Note: the PDK is modified. The flow below ran on ASAP7 with modified .lib files, in which the cells' delays, pin capacitances and power were randomly rescaled. The results are therefore not those of the original ASAP7. The other PDK files (.lef, .gds, wire RC) are unchanged.

$ cat config.mk
export PLATFORM = asap7
export DESIGN_NAME = imem_fetch_sequencer
export DESIGN_NICKNAME = d
export VERILOG_FILES = /design/src/rtl/pipe_pkg.sv /design/src/rtl/imem_fetch_sequencer.sv
export SDC_FILE = /design/constraint.sdc
export NUM_CORES = 1
export LEC_CHECK = 0
export ABC_AREA = 1
export BUFFER_PORTS_ARGS = -buffer_cell BUFx4_ASAP7_75t_R
export CAP_MARGIN = 20
export CORE_ASPECT_RATIO = 0.9
export CORE_MARGIN = 0.5
export CORE_UTILIZATION = 35
export CORNER = TC
export DETAILED_ROUTE_END_ITERATION = 10
export PLACE_DENSITY = 0.69
export SKIP_LAST_GASP = 1
export SYNTH_ARGS = -nofsm -noshare
export SYNTH_HDL_FRONTEND = slang
export SYNTH_SLANG_ARGS = --single-unit
export TC_NLDM_LIB_FILES = /design/modified/asap7sc7p5t_AO_RVT_TT_nldm_211120.lib /design/modified/asap7sc7p5t_INVBUF_RVT_TT_nldm_220122.lib /design/modified/asap7sc7p5t_OA_RVT_TT_nldm_211120.lib /design/modified/asap7sc7p5t_SIMPLE_RVT_TT_nldm_211120.lib /design/modified/asap7sc7p5t_SEQ_RVT_TT_nldm_220123.lib
$ cat constraint.sdc
# times in ps, capacitances in fF
create_clock -name clk -period 360 [get_ports clk]
set_input_delay 18 -clock clk [delete_from_list [all_inputs] [get_ports clk]]
set_output_delay 18 -clock clk [all_outputs]
set_load 0.5 [all_outputs]
$ cat src/rtl/pipe_pkg.sv
// Shared fetch-side types and constants for the instruction pipeline.
package pipe_pkg;
  typedef enum logic [1:0] {IDLE, LOAD, RUN, HALT} fetch_state_t;
  localparam int unsigned WORD_BYTES = 4;
  localparam logic [31:0] NOP = 32'h0;
endpackage

$ cat src/rtl/imem_fetch_sequencer.sv
// Boot-loads instruction memory, then owns the PC and the IF/ID slot.
module imem_fetch_sequencer
  import pipe_pkg::*;
#(
  parameter int unsigned MEM_BYTES = 256,
  parameter int unsigned RESET_PC  = 0
) (
  input  logic        clk,
  input  logic        rst_n,
  input  logic        start,
  input  logic        load_valid,
  input  logic [31:0] load_data,
  input  logic        load_last,
  output logic        load_ready,
  output logic        mem_we,
  output logic [31:0] mem_waddr,
  output logic [31:0] mem_wdata,
  output logic [31:0] fetch_addr,
  input  logic [31:0] mem_rdata,
  input  logic        stall,
  input  logic        branch_taken,
  input  logic [31:0] branch_target,
  output logic        if_valid,
  output logic [31:0] if_instr,
  output logic [31:0] if_pc,
  output logic        done,
  output logic        err
);
  localparam logic [31:0] MEM_TOP = 32'(MEM_BYTES);
  localparam logic [31:0] LAST_W  = 32'(MEM_BYTES - WORD_BYTES);
  localparam logic [31:0] PC0     = 32'(RESET_PC);
  localparam logic [31:0] STEP    = 32'(WORD_BYTES);

  fetch_state_t state;
  logic [31:0]  pc, waddr, pc_inc;
  logic         accept, tgt_bad;

  // Load-path strobes are combinational so a word lands the cycle it is offered.
  assign load_ready = (state == LOAD);
  assign accept     = load_ready && load_valid;
  assign mem_we     = accept;
  assign mem_waddr  = waddr;
  assign mem_wdata  = load_data;
  assign fetch_addr = pc;
  assign pc_inc     = pc + STEP;
  assign tgt_bad    = (branch_target[1:0] != 2'b00) || (branch_target >= MEM_TOP);

  always_ff @(posedge clk or negedge rst_n) begin
    if (!rst_n) begin
      state    <= IDLE;
      pc       <= PC0;
      waddr    <= '0;
      if_valid <= 1'b0;
      if_instr <= NOP;
      if_pc    <= '0;
      done     <= 1'b0;
      err      <= 1'b0;
    end else begin
      case (state)
        IDLE: if (start) begin
          state <= LOAD;
          waddr <= '0;
        end
        LOAD: if (accept) begin
          waddr <= waddr + STEP;
          if (load_last) begin
            state <= RUN;
            pc    <= PC0;
          end else if (waddr == LAST_W) begin
            state <= HALT;
            err   <= 1'b1;
          end
        end
        RUN: begin
          // Redirect beats stall; the slot is squashed for one bubble.
          if (branch_taken) begin
            pc       <= branch_target;
            if_valid <= 1'b0;
            if (tgt_bad) begin
              state <= HALT;
              err   <= 1'b1;
            end
          end else if (!stall) begin
            if_instr <= mem_rdata;
            if_pc    <= pc;
            if_valid <= 1'b1;
            pc       <= pc_inc;
            if (pc_inc == MEM_TOP) begin
              state <= HALT;
              done  <= 1'b1;
            end
          end
        end
        default: if_valid <= 1'b0;
      endcase
    end
  end
endmodule

$ cat asap7_excerpts/config.mk
# From asap7/config.mk (excerpt)
# A value set with ?= is a default, which the design's own settings replace.
export DONT_USE_CELLS          = *x1p*_ASAP7* *xp*_ASAP7*
export DONT_USE_CELLS          += SDF* ICG*
export IO_PLACER_H             ?= M4
export IO_PLACER_V             ?= M5
export PLACE_DENSITY ?= 0.60
export MIN_ROUTING_LAYER       ?= M2
export MIN_CLK_ROUTING_LAYER   ?= M4
export MAX_ROUTING_LAYER       ?= M7
$ cat asap7_excerpts/tech.lef
# From asap7/lef/asap7_tech_1x_201209.lef (excerpt)
LAYER M1
  TYPE ROUTING ;
  DIRECTION VERTICAL ;
  PITCH 0.036 ;
  WIDTH 0.018 ;
END M1
LAYER M2
  TYPE ROUTING ;
  DIRECTION HORIZONTAL ;
  WIDTH 0.018 ;
  PITCH 0.045 0.036 ;
END M2
LAYER M3
  TYPE ROUTING ;
  DIRECTION VERTICAL ;
  PITCH 0.036 ;
  WIDTH 0.018 ;
END M3
LAYER M4
  TYPE ROUTING ;
  DIRECTION HORIZONTAL ;
  PITCH 0.048 ;
  WIDTH 0.024 ;
END M4
LAYER M5
  TYPE ROUTING ;
  DIRECTION VERTICAL ;
  PITCH 0.048 ;
  WIDTH 0.024 ;
END M5
LAYER M6
  TYPE ROUTING ;
  DIRECTION HORIZONTAL ;
  PITCH 0.064 ;
  WIDTH 0.032 ;
END M6
LAYER M7
  TYPE ROUTING ;
  DIRECTION VERTICAL ;
  PITCH 0.064 ;
  WIDTH 0.032 ;
  TYPE ROUTING ;
  DIRECTION VERTICAL ;
END M7
# From asap7/lef/asap7sc7p5t_28_R_1x_220121a.lef (excerpt)
SITE asap7sc7p5t
  CLASS CORE ;
  SIZE 0.054 BY 0.270 ;
END asap7sc7p5t
$ cat asap7_excerpts/setRC.tcl
# From asap7/setRC.tcl (excerpt)
# kohm/um and fF/um, for estimates until the routed wires are extracted.
set_layer_rc -layer M2 -resistance 4.62311E-02 -capacitance 1.84542E-01
set_layer_rc -layer M3 -resistance 3.63251E-02 -capacitance 1.53955E-01
set_layer_rc -layer M4 -resistance 2.03083E-02 -capacitance 1.89434E-01
set_layer_rc -layer M5 -resistance 1.93005E-02 -capacitance 1.71593E-01
set_layer_rc -layer M6 -resistance 1.18619E-02 -capacitance 1.76146E-01
set_layer_rc -layer M7 -resistance 1.25311E-02 -capacitance 1.47030E-01
set_wire_rc -signal -resistance 3.23151E-02 -capacitance 1.73323E-01
set_wire_rc -clock -resistance 5.13971E-02 -capacitance 1.44549E-01
$ cat asap7_excerpts/modified/cells.lib
/* modified .lib (not the original values) */
/* Excerpt of the modified library that the flow read. It holds, for a selection of cell families,
   the type with the most instances after synthesis of the first run. Some cells of the worst setup
   path after layout of the first run are included. Some of that path's arcs have their delay table,
   with only the index points near the path's slews and loads. Further tables are examples, with
   their first few index points only. All files have the units and conditions of the first. Other
   cells, attributes and tables are omitted. */
/* /design/modified/asap7sc7p5t_AO_RVT_TT_nldm_211120.lib (modified) */
library (asap7sc7p5t_AO_RVT_TT_nldm_211120) {
  delay_model : table_lookup;
  capacitive_load_unit (1,ff);
  leakage_power_unit : "1pW";
  time_unit : "1ps";
  voltage_unit : "1V";
  nom_voltage : 0.7;
  lu_table_template (delay_template_7x7_x1) {
    variable_1 : input_net_transition;
    variable_2 : total_output_net_capacitance;
  }
  power_lut_template (power_template_7x7_x1) {
    variable_1 : input_transition_time;
    variable_2 : total_output_net_capacitance;
  }
  cell (AO21x1_ASAP7_75t_R) {
    area : 0.08748;
    leakage_power () {
      value : 71.5865;
    }
    pin (Y) {
      direction : output;
      function : "(A1 * A2) + (B)";
      timing () {
        related_pin : "A2";
        timing_sense : positive_unate;
        timing_type : combinational;
        cell_rise (delay_template_7x7_x1) {
          index_1 ("40, 80, 160");
          index_2 ("0.72, 1.44");
          values ( \
            "21.449, 24.3128", \
            "26.1695, 29.0748", \
            "32.3524, 35.3563" \
          );
        }
      }
      internal_power () {
        related_pin : "B";
        when : "(!A1 * !A2)";
        rise_power (power_template_7x7_x1) {
          index_1 ("5, 10");
          index_2 ("0.72, 1.44");
          values ( \
            "0.068729, 0.0714857", \
            "0.0659002, 0.0685012" \
          );
        }
      }
    }
    pin (A1) {
      direction : input;
      capacitance : 0.522663;
    }
    pin (A2) {
      direction : input;
      capacitance : 0.535819;
    }
    pin (B) {
      direction : input;
      capacitance : 0.536493;
    }
  }
}
/* /design/modified/asap7sc7p5t_INVBUF_RVT_TT_nldm_220122.lib (modified) */
library (asap7sc7p5t_INVBUF_RVT_TT_nldm_211120) {
  lu_table_template (delay_template_7x7_x1) {
    variable_1 : input_net_transition;
    variable_2 : total_output_net_capacitance;
  }
  cell (BUFx2_ASAP7_75t_R) {
    area : 0.0729;
    leakage_power () {
      value : 76.3986;
    }
    pin (Y) {
      direction : output;
      function : "A";
      timing () {
        related_pin : "A";
        timing_sense : positive_unate;
        timing_type : combinational;
        cell_rise (delay_template_7x7_x1) {
          index_1 ("5, 10, 20");
          index_2 ("1.44, 2.88, 5.76");
          values ( \
            "19.3672, 23.159, 29.9919", \
            "21.4002, 25.1123, 32.0704", \
            "25.0947, 28.8319, 35.6347" \
          );
        }
      }
    }
    pin (A) {
      direction : input;
      capacitance : 0.400709;
    }
  }
  cell (INVx1_ASAP7_75t_R) {
    area : 0.04374;
    leakage_power () {
      value : 28.1373;
    }
    pin (Y) {
      direction : output;
      function : "!A";
    }
    pin (A) {
      direction : input;
      capacitance : 0.452547;
    }
  }
  cell (INVx2_ASAP7_75t_R) {
    area : 0.05832;
    pin (Y) {
      direction : output;
      function : "!A";
      timing () {
        related_pin : "A";
        timing_sense : negative_unate;
        timing_type : combinational;
        cell_rise (delay_template_7x7_x1) {
          index_1 ("20, 40");
          index_2 ("23.04, 46.08");
          values ( \
            "50.3916, 92.2686", \
            "57.205, 98.9736" \
          );
        }
      }
    }
    pin (A) {
      direction : input;
      capacitance : 0.870751;
    }
  }
}
/* /design/modified/asap7sc7p5t_OA_RVT_TT_nldm_211120.lib (modified) */
library (asap7sc7p5t_OA_RVT_TT_nldm_211120) {
  lu_table_template (delay_template_7x7_x1) {
    variable_1 : input_net_transition;
    variable_2 : total_output_net_capacitance;
  }
  cell (OAI21x1_ASAP7_75t_R) {
    area : 0.11664;
    leakage_power () {
      value : 71.4434;
    }
    pin (Y) {
      direction : output;
      function : "(!A1 * !A2) + (!B)";
      timing () {
        related_pin : "A1";
        timing_sense : negative_unate;
        timing_type : combinational;
        cell_rise (delay_template_7x7_x1) {
          index_1 ("5, 10, 20");
          index_2 ("0.72, 1.44");
          values ( \
            "6.81886, 8.69972", \
            "7.82008, 9.71982", \
            "9.89683, 11.8952" \
          );
        }
      }
    }
    pin (A1) {
      direction : input;
      capacitance : 1.1124;
    }
    pin (A2) {
      direction : input;
      capacitance : 0.952497;
    }
    pin (B) {
      direction : input;
      capacitance : 1.25069;
    }
  }
}
/* /design/modified/asap7sc7p5t_SIMPLE_RVT_TT_nldm_211120.lib (modified) */
library (asap7sc7p5t_SIMPLE_RVT_TT_nldm_211120) {
  lu_table_template (delay_template_7x7_x1) {
    variable_1 : input_net_transition;
    variable_2 : total_output_net_capacitance;
  }
  power_lut_template (power_template_7x7_x1) {
    variable_1 : input_transition_time;
    variable_2 : total_output_net_capacitance;
  }
  cell (AND2x4_ASAP7_75t_R) {
    area : 0.1458;
    pin (Y) {
      direction : output;
      function : "(A * B)";
      timing () {
        related_pin : "A";
        timing_sense : positive_unate;
        timing_type : combinational;
        cell_fall (delay_template_7x7_x1) {
          index_1 ("10, 20, 40");
          index_2 ("11.52, 23.04");
          values ( \
            "20.2921, 26.9965", \
            "22.8457, 29.557", \
            "27.5303, 34.253" \
          );
        }
      }
    }
    pin (A) {
      direction : input;
      capacitance : 0.951223;
    }
    pin (B) {
      direction : input;
      capacitance : 0.917368;
    }
  }
  cell (AND3x1_ASAP7_75t_R) {
    area : 0.08748;
    leakage_power () {
      value : 89.6764;
    }
    pin (Y) {
      direction : output;
      function : "(A * B * C)";
    }
    pin (A) {
      direction : input;
      capacitance : 0.548472;
    }
    pin (B) {
      direction : input;
      capacitance : 0.514304;
    }
    pin (C) {
      direction : input;
      capacitance : 0.51363;
    }
  }
  cell (NAND2x1_ASAP7_75t_R) {
    area : 0.08748;
    leakage_power () {
      value : 73.9008;
    }
    pin (Y) {
      direction : output;
      function : "(!A) + (!B)";
      timing () {
        related_pin : "A";
        timing_sense : negative_unate;
        timing_type : combinational;
        cell_rise (delay_template_7x7_x1) {
          index_1 ("5, 10, 20");
          index_2 ("0.72, 1.44");
          values ( \
            "8.30168, 10.673", \
            "9.674, 12.1232", \
            "12.6006, 15.0036" \
          );
        }
      }
    }
    pin (A) {
      direction : input;
      capacitance : 1.04959;
    }
    pin (B) {
      direction : input;
      capacitance : 1.04975;
    }
  }
  cell (NOR2x1_ASAP7_75t_R) {
    area : 0.08748;
    leakage_power () {
      value : 45.9552;
    }
    pin (Y) {
      direction : output;
      function : "(!A * !B)";
      internal_power () {
        related_pin : "B";
        rise_power (power_template_7x7_x1) {
          index_1 ("5, 10");
          index_2 ("0.72, 1.44");
          values ( \
            "0.257732, 0.262783", \
            "0.24956, 0.257333" \
          );
        }
      }
    }
    pin (A) {
      direction : input;
      capacitance : 0.720979;
    }
    pin (B) {
      direction : input;
      capacitance : 0.73237;
    }
  }
  cell (NOR2x2_ASAP7_75t_R) {
    area : 0.1458;
    pin (Y) {
      direction : output;
      function : "(!A * !B)";
      timing () {
        related_pin : "B";
        timing_sense : negative_unate;
        timing_type : combinational;
        cell_rise (delay_template_7x7_x1) {
          index_1 ("20, 40");
          index_2 ("2.88, 5.76, 11.52");
          values ( \
            "12.4878, 16.9944, 25.8628", \
            "15.9866, 21.8002, 30.9173" \
          );
        }
      }
    }
    pin (A) {
      direction : input;
      capacitance : 1.39017;
    }
    pin (B) {
      direction : input;
      capacitance : 1.4766;
    }
  }
  cell (OR3x1_ASAP7_75t_R) {
    area : 0.08748;
    leakage_power () {
      value : 65.1991;
    }
    pin (Y) {
      direction : output;
      function : "(A) + (B) + (C)";
      timing () {
        related_pin : "A";
        timing_sense : positive_unate;
        timing_type : combinational;
        cell_rise (delay_template_7x7_x1) {
          index_1 ("5, 10");
          index_2 ("0.72, 1.44, 2.88");
          values ( \
            "8.11587, 9.98265, 13.5302", \
            "9.13804, 11.0013, 14.5545" \
          );
        }
      }
    }
    pin (A) {
      direction : input;
      capacitance : 0.461377;
    }
    pin (B) {
      direction : input;
      capacitance : 0.431388;
    }
    pin (C) {
      direction : input;
      capacitance : 0.431611;
    }
  }
  cell (TIEHIx1_ASAP7_75t_R) {
    area : 0.04374;
    leakage_power () {
      value : 0.394575;
    }
    pin (H) {
      direction : output;
      function : "1";
    }
  }
  cell (XOR2x2_ASAP7_75t_R) {
    area : 0.16038;
    leakage_power () {
      value : 160.328;
    }
    pin (Y) {
      direction : output;
      function : "(A * !B) + (!A * B)";
      timing () {
        related_pin : "A";
        timing_sense : positive_unate;
        timing_type : combinational;
        when : "!B";
        cell_rise (delay_template_7x7_x1) {
          index_1 ("5, 10, 20");
          index_2 ("1.44, 2.88");
          values ( \
            "25.3091, 29.6014", \
            "26.6344, 30.9238", \
            "29.092, 33.3613" \
          );
        }
      }
    }
    pin (A) {
      direction : input;
      capacitance : 0.653794;
    }
    pin (B) {
      direction : input;
      capacitance : 0.690142;
    }
  }
}
/* /design/modified/asap7sc7p5t_SEQ_RVT_TT_nldm_220123.lib (modified) */
library (asap7sc7p5t_SEQ_RVT_TT_nldm_220123) {
  lu_table_template (delay_template_7x7) {
    variable_1 : input_net_transition;
    variable_2 : total_output_net_capacitance;
  }
  power_lut_template (passive_power_template_7x1) {
    variable_1 : input_transition_time;
  }
  cell (DFFASRHQNx1_ASAP7_75t_R) {
    area : 0.37908;
    leakage_power () {
      value : 150.049;
    }
    pin (QN) {
      direction : output;
      function : "IQN";
      timing () {
        related_pin : "CLK";
        timing_sense : non_unate;
        timing_type : rising_edge;
        cell_rise (delay_template_7x7) {
          index_1 ("5, 10, 20, 40");
          index_2 ("2.88, 5.76, 11.52");
          values ( \
            "61.7515, 75.1533, 98.2176", \
            "63.3939, 76.7965, 99.8611", \
            "66.5892, 79.9871, 103.071", \
            "71.8846, 85.2863, 108.347" \
          );
        }
      }
    }
    pin (CLK) {
      direction : input;
      capacitance : 0.45827;
      internal_power () {
        when : "(!D * !RESETN * !SETN * !QN)";
        rise_power (passive_power_template_7x1) {
          index_1 ("5, 10");
          values ( \
            "0.234972, 0.232415" \
          );
        }
      }
    }
    pin (D) {
      direction : input;
      capacitance : 0.556062;
    }
    pin (RESETN) {
      direction : input;
      capacitance : 0.732392;
    }
    pin (SETN) {
      direction : input;
      capacitance : 1.06866;
    }
    ff (IQN,IQNN) {
      clear : "!SETN";
      clocked_on : "CLK";
      next_state : "!D";
      preset : "!RESETN";
    }
  }
}
The following results are with the modified .lib, not the original.
## Use of the excerpt's cells after synthesis of the first run

Cells by type:

| cell type | count | area (um^2) |
|---|---|---|
| INVx1 | 166 | 7.261 |
| NOR2x1 | 152 | 13.297 |
| DFFASRHQNx1 | 131 | 49.659 |
| AO21x1 | 107 | 9.360 |
| NAND2x1 | 68 | 5.949 |
| BUFx2 | 64 | 4.666 |
| AND3x1 | 36 | 3.149 |
| OAI21x1 | 33 | 3.849 |
| OR3x1 | 24 | 2.100 |
| NOR2x2 | 6 | 0.875 |
| INVx2 | 5 | 0.292 |
| XOR2x2 | 1 | 0.160 |
| AND2x4 | 1 | 0.146 |
| TIEHIx1 | 1 | 0.044 |
| other types (26) | 148 | 17.729 |
| total | 943 | 118.535 |

## Slew, load and delay along the final worst setup path of the first run

With extracted wires. A load is pins plus wire; the timer also models wire resistance, so a delay can differ from the table's value at that load.

| launch | value |
|---|---|
| path kind | register to register |
| launch clock arrival | 88.3 ps |

Arcs:

| cell type | arc | edge in and out | wire delay to the input (ps) | slew at the input (ps) | fanout | load (fF) | cell delay (ps) |
|---|---|---|---|---|---|---|---|
| DFFASRHQNx1 | CLK to QN | rise to rise | 0.0 | 16.8 | 7 | 5.48 | 77.2 |
| INVx2 | A to Y | rise to fall | 0.7 | 59.8 | 4 | 3.37 | 19.6 |
| NOR2x2 | B to Y | fall to rise | 0.3 | 23.2 | 9 | 9.21 | 22.5 |
| AND3x1 | A to Y | rise to rise | 0.4 | 42.6 | 2 | 1.60 | 24.7 |
| BUFx2 | A to Y | rise to rise | 0.2 | 14.5 | 2 | 2.41 | 25.5 |
| INVx2 | A to Y | rise to fall | 0.2 | 16.9 | 5 | 3.30 | 11.6 |
| AND2x4 | A to Y | fall to fall | 0.1 | 13.8 | 28 | 21.29 | 24.7 |
| INVx2 | A to Y | fall to rise | 3.0 | 32.6 | 29 | 23.87 | 54.0 |
| AO21x1 | A2 to Y | rise to rise | 2.9 | 106.0 | 1 | 0.63 | 27.8 |
| BUFx2 | A to Y | rise to rise | 0.1 | 10.5 | 1 | 0.78 | 19.9 |

| at the end point | value |
|---|---|
| data arrival time | 403.8 ps |
| required time | 431.1 ps |
| setup slack | 27.3 ps |

The following results are with the modified .lib, not the original.
==> results by group, run 1 <==
Route
  – Vias: 9906
  – DR iter-0 viols: 216
  – Total Routed Length: 3020 um
  – Initial DRT Pass Iterations: 4
  – Vias/cell: between 6 and 7
  – WL M2: approximately 1200 um
  – Routed wl M3: 1410 um
  – DRC viols: 0
  – Avg WL per Cell: 1.95 um
  – Post-route ant nets: 0
  – DR WL M4: 339 um

Setup path
  – WS Path Type: reg2reg
  – Kind of cell adding the most delay to the critical path: buffers and inverters
  – Reg-to-Reg Start: state[1]
  – Setup crit start kind: flip-flop
  – CP required: about 430 ps
  – Worst r2r dst: fetch_addr[4]
  – Worst-path maximum fanout: 29
  – CP endpoint kind: flip-flop
  – Reg2reg setup slack: approximately 27 ps
  – CP arrival: 404 ps
  – Worst Path Buf+Inv: 5
  – Reg2Reg Depth: 9
  – Worst path cell trace: INVx2 -> NOR2x2 -> AND3x1 -> BUFx2 -> INVx2 -> AND2x4 -> INVx2 -> AO21x1 -> BUFx2
  – Crit path largest cell delay: 77 ps
  – CP most frequent cell: INVx2
  – Slowest-stage cell, CP: DFFASRHQNx1

Floorplanning
  – Die area: 377 sq um
  – Row count: 64
  – Core Region: around 330 sq um
  – DIE WIDTH: 20.4 um
  – Initial Utilization: 0.355
  – I/O Pins: 268
  – DIE HEIGHT: 18.5 um

Timing
  – Setup violators final: 0
  – Final max-slew violation count: 0
  – Transition time at the pin with the least slew margin: 107 ps
  – RSZ-0062 raised after global routing: false
  – Relative slew slack: 0.666
  – Clk_skew: 5.53 ps
  – Crit share post-route: 0.924
  – Crit path time final: between 300 and 400 ps
  – Setup slack after layout: ~27 ps
  – Setup TNS: 0 ps
  – Final hold viol count: 0
  – WHS: 10.1 ps
  – Fmax: 3010 MHz

Placement
  – PortBufs: between 200 and 250
  – DP HPWL: approximately 2200 um
  – Routability cong.: 0.581
  – Placed instance count: about 1300
  – Pre-CTS setup slack: 67.4 ps

Yosys
  – Top FF cell, synth: DFFASRHQNx1
  – Synthesis-stage register bit count: 131
  – Yosys cell types: 40
  – Async SR Flop Fraction: 1.00
  – Syn avg cell area: ~0.13 sq um
  – Mapped Cells: 943
  – Syn Std Cell Area: 119 sq um
  – YS warnings: 1
  – Sequential area share after synthesis: 0.419

Status
  – Status: finished, final reports clean

GRT
  – Largest net degree at the start of global routing: 63
  – Grt ovf: 0
  – Gr usage total: 0.0989
  – First-pass GRT wire length: 4740 um
  – Vias in the first global route: 9356

Clock tree
  – CTS tree: built
  – Postcts setup bufs: 0
  – CTS sink count: approximately 130
  – Clk slew on worst S/H paths: 18 ps
  – Htree depth: 4
  – Total CTS buffers: 17
  – Worst-Skew Late Latency: 90 ps
  – Root Buffer: BUFx4
  – Maximum root-to-sink buffer count: 2

Final layout
  – Post-Layout Cell Count: 1553
  – Area growth syn-to-layout: 39.3%
  – Nets@finish: approximately 1500
  – ANT cells: 0
  – Fraction of layout cells with a size suffix above 1: 0.353

Power
  – Power Dens Cells: roughly 5000 mW/mm^2
  – Max rail drop VDD: about 2.6 mV
  – LEAKAGE: 90.0 nW

Hold path
  – Hold Crit Class: in2reg
  – Hold path start: load_valid
  – Hold EP: err
  – WHS Path Cells: 6

Job
  – Max-cap viol count: 0
-- cells by family after synthesis --
family	after synthesis	share of synthesized area
and+or+nand+nor	352	0.279
buffers and inverters	249	0.117
AOI/OAI and AO/OA	208	0.183
DFF	131	0.419
other	2	0.000738
xor gates and xnor gates	1	0.00135
-- what timing repair did --
item                                   CTS  global route
endpoints found under the hold margin  134             1
hold buffers                           182             1
setup endpoints to repair                0             0
-- cell type report --
| class | count | area, sq um |
|---|---|---|
| fill | 1655 | 169 |
| multi-input combinational | 561 | 54.9 |
| sequential | 131 | 49.7 |
| timing repair buffer | 396 | 35.3 |
| inverter | 172 | 7.63 |
| tie | 133 | 5.82 |
| clock buffer | 22 | 5.32 |
| tap | 128 | 3.73 |
| clock inverter | 10 | 2.77 |
-- cell usage in the layout, fill, tap and decap left out, drive strengths merged --
master / synthesis / layout
NOR3: 9 / 9
OA21: 19 / 19
AND2: 16 / 16
OR3: 24 / 24
AOI211: 4 / 4
AO32: 7 / 7
XOR2: 1 / 1
INV: 172 / 174
AND5: 2 / 2
OR4: 15 / 15
BUF: 77 / 418
OR2: 7 / 7
AOI21: 15 / 15
AND4: 6 / 6
TIELO: 1 / 2
NAND2: 68 / 68
AND3: 39 / 39
OAI21: 33 / 33
OR5: 3 / 3
OA211: 3 / 3
AOI22: 1 / 1
AO21: 107 / 107
TIEHI: 1 / 131
NOR2: 158 / 158
CKINVDC: 0 / 8
AO221: 5 / 5
DFFASRHQN: 131 / 131
OAI22: 1 / 1
OA22: 13 / 13
NAND3: 5 / 5
-- worst max-delay path by stage --
stage	from	endpoint	slack (ps)	cells after the start
2_1_floorplan	fetch_addr[2]	state[1]	100	14
3_3_place_gp	state[0]	mem_waddr[22]	73	9
3_5_place_dp	state[0]	mem_waddr[22]	67	9
4_1_cts	state[1]	fetch_addr[4]	33	9
5_1_grt	state[1]	fetch_addr[3]	18	9
6_report	state[1]	fetch_addr[4]	27	9
-- per-layer routing --
layer  global-route usage  up-vias  part of all wire
M1                      -     3781                 -
M6                0.00140        0           0.00066
M3                  0.191      644              0.47
M2                  0.238     5318              0.39
M4                 0.0292      145              0.11
M5                 0.0250       18             0.028
M7                      0        -                 0
-- worst min-delay path: stages --
cell and delay, ps:
BUFx2 16, BUFx4 29, INVx1 8, AO32x1 19, NOR2x1 7, AO21x1 16
-- sequential cells by signal, indices dropped and copies added (netlist names) --
| signal | cells |
|---|---|
| done | 1 |
| err | 1 |
| fetch_addr | 32 |
| if_instr | 32 |
| if_pc | 32 |
| if_valid | 1 |
| mem_waddr | 30 |
| state | 2 |
-- cell usage after synthesis, drive strengths merged (2+ instances only) --
cell type / instances / area share
AO21: 107 / 0.079
OA211: 3 / 0.0030
INV: 172 / 0.064
NAND3: 5 / 0.0068
NAND2: 68 / 0.050
DFFASRHQN: 131 / 0.42
OAI21: 33 / 0.032
AND2: 16 / 0.012
AO221: 5 / 0.0062
AND4: 6 / 0.0052
OA21: 19 / 0.016
AO32: 7 / 0.0069
OR4: 15 / 0.013
AND3: 39 / 0.031
NOR3: 9 / 0.013
OA22: 13 / 0.016
OR5: 3 / 0.0030
NOR2: 158 / 0.12
OR3: 24 / 0.018
BUF: 77 / 0.053
AND5: 2 / 0.0020
AOI211: 4 / 0.0059
OR2: 7 / 0.0052
AOI21: 15 / 0.015
-- per-stage QoR --
step           utilization  cell area [sq um]  power (mW)
2_1_floorplan            -                124       0.345
3_3_place_gp         0.430                144       0.377
3_5_place_dp         0.430                144       0.378
4_1_cts              0.494                165       0.825
5_1_grt              0.494                165       0.849
6_report             0.494                165       0.819
-- power by group --
group	internal, mW	switching (mW)
clock network	0.238	0.191
logic	0.0422	0.0466
registers	0.296	0.00523
Note: power is estimated with default switching activity, not from simulation.
==> run 2, diff against run 1 <==
- CORE_UTILIZATION: 35 -> 30
- PLACE_DENSITY: 0.69 -> 0.51
The following results are with the modified .lib, not the original.
==> run 2 against run 1 <==
Against the previous run: final area down 0.83%; flip-flop and latch count unchanged; final cell count up 0.58%; sequential share of layout area up 0.25 points; non-clock buffer count unchanged; sequential power about the same; count of clock-buffer cells in the layout up 3; largest cell class unchanged.
==> results by group, run 2 (synthesized netlist as in run 1, its figures left out) <==
Final layout
  – Commonest non-fill, non-tap cells in the layout: BUFx4 (202), BUFx2 (181), INVx1 (167), NOR2x1 (152) (was BUFx4 (202), BUFx2 (182), INVx1 (166), NOR2x1 (152))
  – ANT cells: 0 (unchanged)
  – Commonest non-fill, non-tap cell in the layout: BUFx4 (unchanged)
  – Final Cell Area: 164 sq um (was 165 sq um)
  – Fraction of layout cells with a size suffix above 1: 0.352 (was 0.353)
  – Area growth syn-to-layout: 38.1% (was 39.3%)
  – Fin util: 0.421 (was 0.494)
  – Nets@finish: 1515 (unchanged)

Setup path
  – CP arrival: 395 ps (was 404 ps)
  – WS Path Type: reg2reg (unchanged)
  – Worst r2r dst: fetch_addr[5] (was fetch_addr[4])
  – Reg2Reg Depth: 9 (unchanged)
  – CP endpoint kind: flip-flop (unchanged)
  – Worst-path maximum fanout: 29 (unchanged)
  – Reg2reg setup slack: 34 ps (was 27 ps)
  – Setup crit start kind: flip-flop (unchanged)
  – CP required: 429 ps (was 431 ps)
  – Reg-to-Reg Start: state[1] (unchanged)

Job
  – Max-cap viol count: 0 (unchanged)

Clock tree
  – Htree depth: 4 (unchanged)
  – Post-CTS Resized: 0
  – Clk slew on worst S/H paths: 17 ps (was 18 ps)
  – CTS sink count: 131 (unchanged)
  – Root Buffer: BUFx4 (unchanged)
  – Maximum root-to-sink buffer count: 2 (unchanged)
  – Total CTS buffers: 17 (unchanged)
  – Worst-Skew Late Latency: 90 ps (about the same)
  – CTS tree: built (unchanged)

GRT
  – First-pass GRT wire length: 4930 um (was 4740 um)
  – Vias in the first global route: 9527 (was 9356)
  – GR Util M3: 0.177 (was 0.191)
  – Largest net degree at the start of global routing: 44 (was 63)
  – Gr usage total: 0.0902 (was 0.0989)
  – Grt ovf: 0 (unchanged)
  – Most used routing layer: M2 (unchanged)
  – GR M4 Demand/Resource: 0.0302 (was 0.0292)
  – GR Util M2: 0.204 (was 0.238)

Timing
  – Relative slew slack: 0.401 (was 0.666)
  – Crit path time final: 326 ps (was 333 ps)
  – RSZ-0062 raised after global routing: false (unchanged)
  – Setup TNS: 0 ps (unchanged)
  – Setup violators final: 0 (unchanged)
  – Crit share post-route: 0.904 (was 0.924)
  – Transition time at the pin with the least slew margin: 192 ps (was 107 ps)
  – Clk_skew: 6.23 ps (was 5.53 ps)
  – Final hold viol count: 0 (unchanged)
  – Fmax: 3070 MHz (was 3010 MHz)
  – Final max-slew violation count: 0 (unchanged)

Route
  – Total Routed Length: 3210 um (was 3020 um)
  – Initial DRT Pass Iterations: 4 (unchanged)
  – Vias: 9848 (was 9906)
  – Vias/cell: 6.30 (was 6.38)
  – DRC viols: 0 (unchanged)
  – DR iter-0 viols: 150 (was 216)
  – Post-route ant nets: 0 (unchanged)
  – Avg WL per Cell: 2.05 um (was 1.95 um)

Placement
  – Area after DPL: 144 sq um (about the same)
  – PortBufs: 201 (unchanged)
  – Routability cong.: 0.574 (was 0.581)
  – DP HPWL: 2410 um (was 2150 um)

Floorplanning
  – Die area: 436 sq um (was 377 sq um)
  – Row count: 69 (was 64)
  – DIE HEIGHT: 19.9 um (was 18.5 um)
  – Initial Utilization: 0.304 (was 0.355)
  – DIE WIDTH: 22.0 um (was 20.4 um)
  – I/O Pins: 268 (unchanged)
  – Core Region: 389 sq um (was 334 sq um)

Power
  – Pint: 0.589 mW (was 0.576 mW)
  – Total Power: 0.812 mW (was 0.819 mW)
  – Power Dens Cells: 4960 mW/mm^2 (about the same)
  – Sw Share: 0.275 (was 0.296)
  – Seq pwr share: 0.371 (was 0.367)
  – Combinational share of power: 0.109 (about the same)
  – Switching pwr: 0.223 mW (was 0.243 mW)
  – LEAKAGE: 89.9 nW (was 90.0 nW)
  – Max rail drop VDD: 2.43 mV (was 2.57 mV)
  – Clock Power Share: 0.520 (was 0.524)

Hold path
  – Hold EP: err (unchanged)
  – Hold Crit Class: in2reg (unchanged)
  – WHS Path Cells: 6 (unchanged)
  – Hold path start: load_last (was load_valid)

Status
  – Status: finished, final reports clean (unchanged)
==> run 2: cell types whose count changed in the layout (fill, tap and decap cells not counted), sizes merged <==
cell	before	now
CKINVDC	8	1
BUF	418	421
INV	174	177
==> run 2: critical path, cell delays in order (launching register included) <==
cell	delay, ps
DFFASRHQNx1	75
INVx2	19
NOR2x2	22
AND3x1	21
BUFx2	25
INVx2	13
AND2x4	25
INVx2	55
AO21x1	28
BUFx2	20
==> run 2: final cells by class <==
cell class	count	area [sq um]
clock inverters	6	0.685
multi-input cells	561	54.9
well taps	138	4.02
flip-flops and latches	131	49.7
fillers	2128	226
tie cells	133	5.82
clock buffers	25	5.93
inverters	172	7.63
repair buffers	396	35.1
==> run 2: worst max path at each step <==
stage | endpoint | slack [ps] | depth (start not counted) | startpoint
after floorplan | state[1] | 100 | 14 | fetch_addr[2]
after global placement | mem_waddr[22] | 71 | 9 | state[0]
after detailed placement | mem_waddr[22] | 66 | 9 | state[0]
after CTS | fetch_addr[3] | 34 | 9 | state[1]
after global routing | fetch_addr[4] | 20 | 9 | state[1]
final | fetch_addr[5] | 34 | 9 | state[1]
==> run 2: metrics by stage <==
step,hold slack (ps),setup slack [ps],std cells
after global routing,1.94,19.8,1562
after detailed placement,36.0,66.3,1350
after global placement,36.0,71.3,1350
after floorplan,-2.10,99.9,1074
final,7.22,34.5,1562
after CTS,2.49,33.9,1561
==> run 2: layer usage <==
layer	wire length (um)	up-vias
M7	0	-
M6	28	0
M5	151	34
M4	234	189
M3	1500	482
M2	1290	5363
M1	-	3780
==> run 2: power groups by stage <==
stage	Sequential [mW]	Combinational (mW)	Clock, mW
CTS	0.301	0.0888	0.433
floorplan	0.308	0.0374	0
detailed placement	0.309	0.0695	0
global placement	0.309	0.0696	0
finish	0.301	0.0883	0.423
global route	0.301	0.0950	0.446
==> run 2: what timing repair did <==
| action | CTS | global route |
|---|---|---|
| hold buffers | 180 | 1 |
| setup buffers | 0 | 0 |
| hold endpoints to repair | 110 | 2 |
==> run 3, diff against run 2 <==
- ABC_AREA: 1 -> default
- GPL_TIMING_DRIVEN: default -> 0
- PLACE_DENSITY: 0.51 -> 0.52
The following results are with the modified .lib, not the original.
==> run 3 against run 2 <==
Against the previous run: critical path depth is the same; die area shrank 7.7%; critical endpoint is now done; sequential share of layout area grew 0.17 points; via count grew 0.18%; count of clock-buffer cells in the layout grew 3.
==> results by group, run 3 <==
GRT
  – First-pass GRT wire length: 4860 um (was 4930 um)
  – Gr usage total: 0.0961 (was 0.0902)
  – Vias in the first global route: 9222 (was 9527)
  – Largest net degree at the start of global routing: 42 (was 44)
  – Grt ovf: 0 (unchanged)

Floorplanning
  – DIE WIDTH: 21.1 um (was 22.0 um)
  – I/O Pins: 268 (unchanged)
  – Die area: 402 sq um (was 436 sq um)
  – Initial Utilization: 0.305 (was 0.304)
  – DIE HEIGHT: 19.1 um (was 19.9 um)
  – Core Region: 357 sq um (was 389 sq um)
  – Row count: 66 (was 69)

Power
  – LEAKAGE: 78.2 nW (was 89.9 nW)
  – Seq pwr share: 0.317 (was 0.371)
  – Max rail drop VDD: 3.34 mV (was 2.43 mV)
  – Clock Power Share: 0.226 (was 0.520)
  – Combinational share of power: 0.457 (was 0.109)
  – Sw Share: 0.337 (was 0.275)
  – Switching pwr: 0.666 mW (was 0.223 mW)
  – Power Dens Cells: 12100 mW/mm^2 (was 4960 mW/mm^2)
  – Pint: 1.31 mW (was 0.589 mW)

Placement
  – DP HPWL: 2390 um (was 2410 um)
  – Routability cong.: 0.569 (was 0.574)
  – PortBufs: 232 (was 201)
  – Area after DPL: 143 sq um (was 144 sq um)

Yosys
  – Top post-synthesis cells by area: DFFASRHQNx1 (46%), INVx1 (6.2%), OR3x1 (5.9%), OA21x2 (5.7%), BUFx2 (4.9%) (was DFFASRHQNx1 (42%), NOR2x1 (11%), AO21x1 (7.9%), INVx1 (6.1%), NAND2x1 (5.0%))
  – Yosys cell types: 36 (was 40)
  – Async SR Flop Fraction: 1.00 (unchanged)
  – Syn avg cell area: 0.134 sq um (was 0.126 sq um)
  – Post-synth top cells: INVx1 (155), DFFASRHQNx1 (131), OR3x1 (74) (was INVx1 (166), NOR2x1 (152), DFFASRHQNx1 (131))
  – Syn Std Cell Area: 109 sq um (was 119 sq um)
  – Cell with the most instances after synthesis: INVx1 (unchanged)
  – Sequential area share after synthesis: 0.456 (was 0.419)
  – YS warnings: 1 (unchanged)
  – Area leader, netlist: DFFASRHQNx1 (unchanged)
  – Top cell type's share of synthesized area: 0.456 (was 0.419)
  – Synthesis-stage register bit count: 131 (unchanged)
  – Mapped Cells: 814 (was 943)
  – Top FF cell, synth: DFFASRHQNx1 (unchanged)

Route
  – Vias: 9866 (was 9848)
  – WL M2: 1240 um (was 1290 um)
  – Avg WL per Cell: 2.12 um (was 2.05 um)
  – Initial DRT Pass Iterations: 4 (unchanged)
  – DRC viols: 0 (unchanged)
  – DR iter-0 viols: 180 (was 150)
  – Vias/cell: 6.51 (was 6.30)
  – Routed wl M3: 1560 um (was 1500 um)
  – Total Routed Length: 3210 um (about the same)
  – Post-route ant nets: 0 (unchanged)
  – DR WL M4: 284 um (was 234 um)

Timing
  – Crit share post-route: 0.868 (was 0.904)
  – RSZ-0062 raised after global routing: false (unchanged)
  – Clk_skew: 5.58 ps (was 6.23 ps)
  – Relative slew slack: 0.683 (was 0.401)
  – WHS: 6.41 ps (was 7.22 ps)
  – Final max-slew violation count: 0 (unchanged)
  – Final hold viol count: 0 (unchanged)
  – Transition time at the pin with the least slew margin: 101 ps (was 192 ps)
  – Fmax: 3200 MHz (was 3070 MHz)
  – Setup TNS: 0 ps (unchanged)
  – Crit path time final: 312 ps (was 326 ps)
  – Setup violators final: 0 (unchanged)

Setup path
  – CP arrival: 383 ps (was 395 ps)
  – Worst-path maximum fanout: 10 (was 29)
  – Reg-to-Reg Start: fetch_addr[2] (was state[1])
  – Worst Path Buf+Inv: 2 (was 5)
  – Setup crit start kind: flip-flop (unchanged)
  – Worst r2r dst: done (was fetch_addr[5])
  – CP required: 431 ps (was 429 ps)
  – Reg2reg setup slack: 48 ps (was 34 ps)
  – CP endpoint kind: flip-flop (unchanged)
  – Reg2Reg Depth: 9 (unchanged)
  – Crit path largest cell delay: 56 ps (was 75 ps)
  – Worst path cell trace: BUFx6f -> OR3x1 -> OR4x1 -> BUFx6f -> OR3x1 -> XNOR2x2 -> AND4x1 -> AND5x1 -> AO21x2 (was INVx2 -> NOR2x2 -> AND3x1 -> BUFx2 -> INVx2 -> AND2x4 -> INVx2 -> AO21x1 -> BUFx2)
  – WS Path Type: reg2reg (unchanged)
  – Slowest-stage cell, CP: DFFASRHQNx1 (unchanged)
  – Kind of cell adding the most delay to the critical path: simple AND/OR/NAND/NOR gates (was buffers and inverters)

Final layout
  – Commonest non-fill, non-tap cell in the layout: BUFx2 (was BUFx4)
  – Final Cell Area: 163 sq um (was 164 sq um)
  – Nets@finish: 1474 (was 1515)
  – Fin util: 0.456 (was 0.421)
  – Fraction of layout cells with a size suffix above 1: 0.493 (was 0.352)
  – Commonest non-fill, non-tap cells in the layout: BUFx2 (245), BUFx4 (232), INVx1 (156), DFFASRHQNx1 (131), TIEHIx1 (131) (was BUFx4 (202), BUFx2 (181), INVx1 (167), NOR2x1 (152))
  – ANT cells: 0 (unchanged)
  – Area growth syn-to-layout: 49.4% (was 38.1%)

Clock tree
  – CTS tree: built (unchanged)
  – Clk slew on worst S/H paths: 18 ps (was 17 ps)
  – Root Buffer: BUFx4 (unchanged)
  – Total CTS buffers: 17 (unchanged)
  – Worst-Skew Late Latency: 90 ps (about the same)
  – Maximum root-to-sink buffer count: 2 (unchanged)
  – Htree depth: 4 (unchanged)
  – Postcts setup bufs: 0 (unchanged)
  – CTS sink count: 131 (unchanged)

Status
  – Status: finished, final reports clean (unchanged)

Hold path
  – Hold path start: mem_rdata[20] (was load_last)
  – Hold EP: if_instr[20] (was err)
  – Hold Crit Class: in2reg (unchanged)
  – WHS Path Cells: 5 (was 6)

Job
  – Max-cap viol count: 0 (unchanged)
==> run 3: cell count changes after synthesis, moves of 10 or more <==
cell     before  now
AND2x2       15   54
AND3x1       36   18
AO21x1      107   44
AO221x1       5   18
AOI21x1      15    5
INVx1       166  155
NAND2x1      68    9
NOR2x1      152   16
OA21x2       19   61
OA22x2       13    1
OAI21x1      33   16
OR3x1        24   74
OR4x1        15   31
XNOR2x2       0   28
==> run 3: worst min-delay path, delay by kind of cell <==
| kind | cells | cell delay, ps |
|---|---|---|
| AO/OA/AOI/OAI | 1 | 14 |
| AND/OR/NAND/NOR | 1 | 13 |
| buffers and inverters | 3 | 64 |
==> run 3: timing repair <==
action	CTS	global route
gates resized for setup	0	0
hold buffers	153	19
hold endpoints to repair	172	19
==> run 3: area by class of cell <==
| class | instances | area (sq um) |
|---|---|---|
| fillers | 1941 | 194 |
| flip-flops and latches | 131 | 49.7 |
| multi-input cells | 445 | 46.3 |
| repair buffers | 407 | 37.2 |
| inverters | 155 | 6.78 |
| clock buffers | 28 | 6.55 |
| plain buffers | 81 | 6.14 |
| tie cells | 133 | 5.82 |
| well taps | 132 | 3.85 |
| clock inverters | 4 | 0.539 |
==> run 3: worst max-delay path by stage <==
stage	start	depth (start not counted)	to
floorplan	fetch_addr[2]	9	done
global placement	fetch_addr[2]	9	done
detailed placement	fetch_addr[2]	9	done
CTS	fetch_addr[2]	9	done
global route	fetch_addr[2]	9	done
finish	fetch_addr[2]	9	done
==> run 3: power by group through the flow <==
stage,combinational [mW],clock (mW),sequential (mW)
floorplan,0.546,0,0.618
global placement,0.871,0,0.633
detailed placement,0.875,0,0.633
CTS,0.908,0.455,0.626
global route,0.958,0.468,0.635
finish,0.903,0.447,0.626
==> run 3: routing by layer <==
layer,global-route usage,share of wire,vias to the layer above
M2,0.217,0.39,5440
M3,0.192,0.49,572
M4,0.0352,0.089,199
M1,-,-,3655
M7,0,0,-
M6,0,0,0
M5,0.0261,0.039,0
==> run 3: cell families after synthesis <==
logic type | Yosys count | synth area share
xor+xnor | 32 | 0.0475
simple gates | 242 | 0.207
compound gates | 171 | 0.171
other cells | 2 | 0.000803
flops | 131 | 0.456
buf+inv | 236 | 0.119
==> run 3: stage by stage <==
step	std cells	worst slack, ps	total power, mW
2_1_floorplan	945	78.4	1.16
3_3_place_gp	1309	57.8	1.50
3_5_place_dp	1312	58.5	1.51
4_1_cts	1497	51.2	1.99
5_1_grt	1516	40.6	2.06
6_report	1516	47.5	1.98
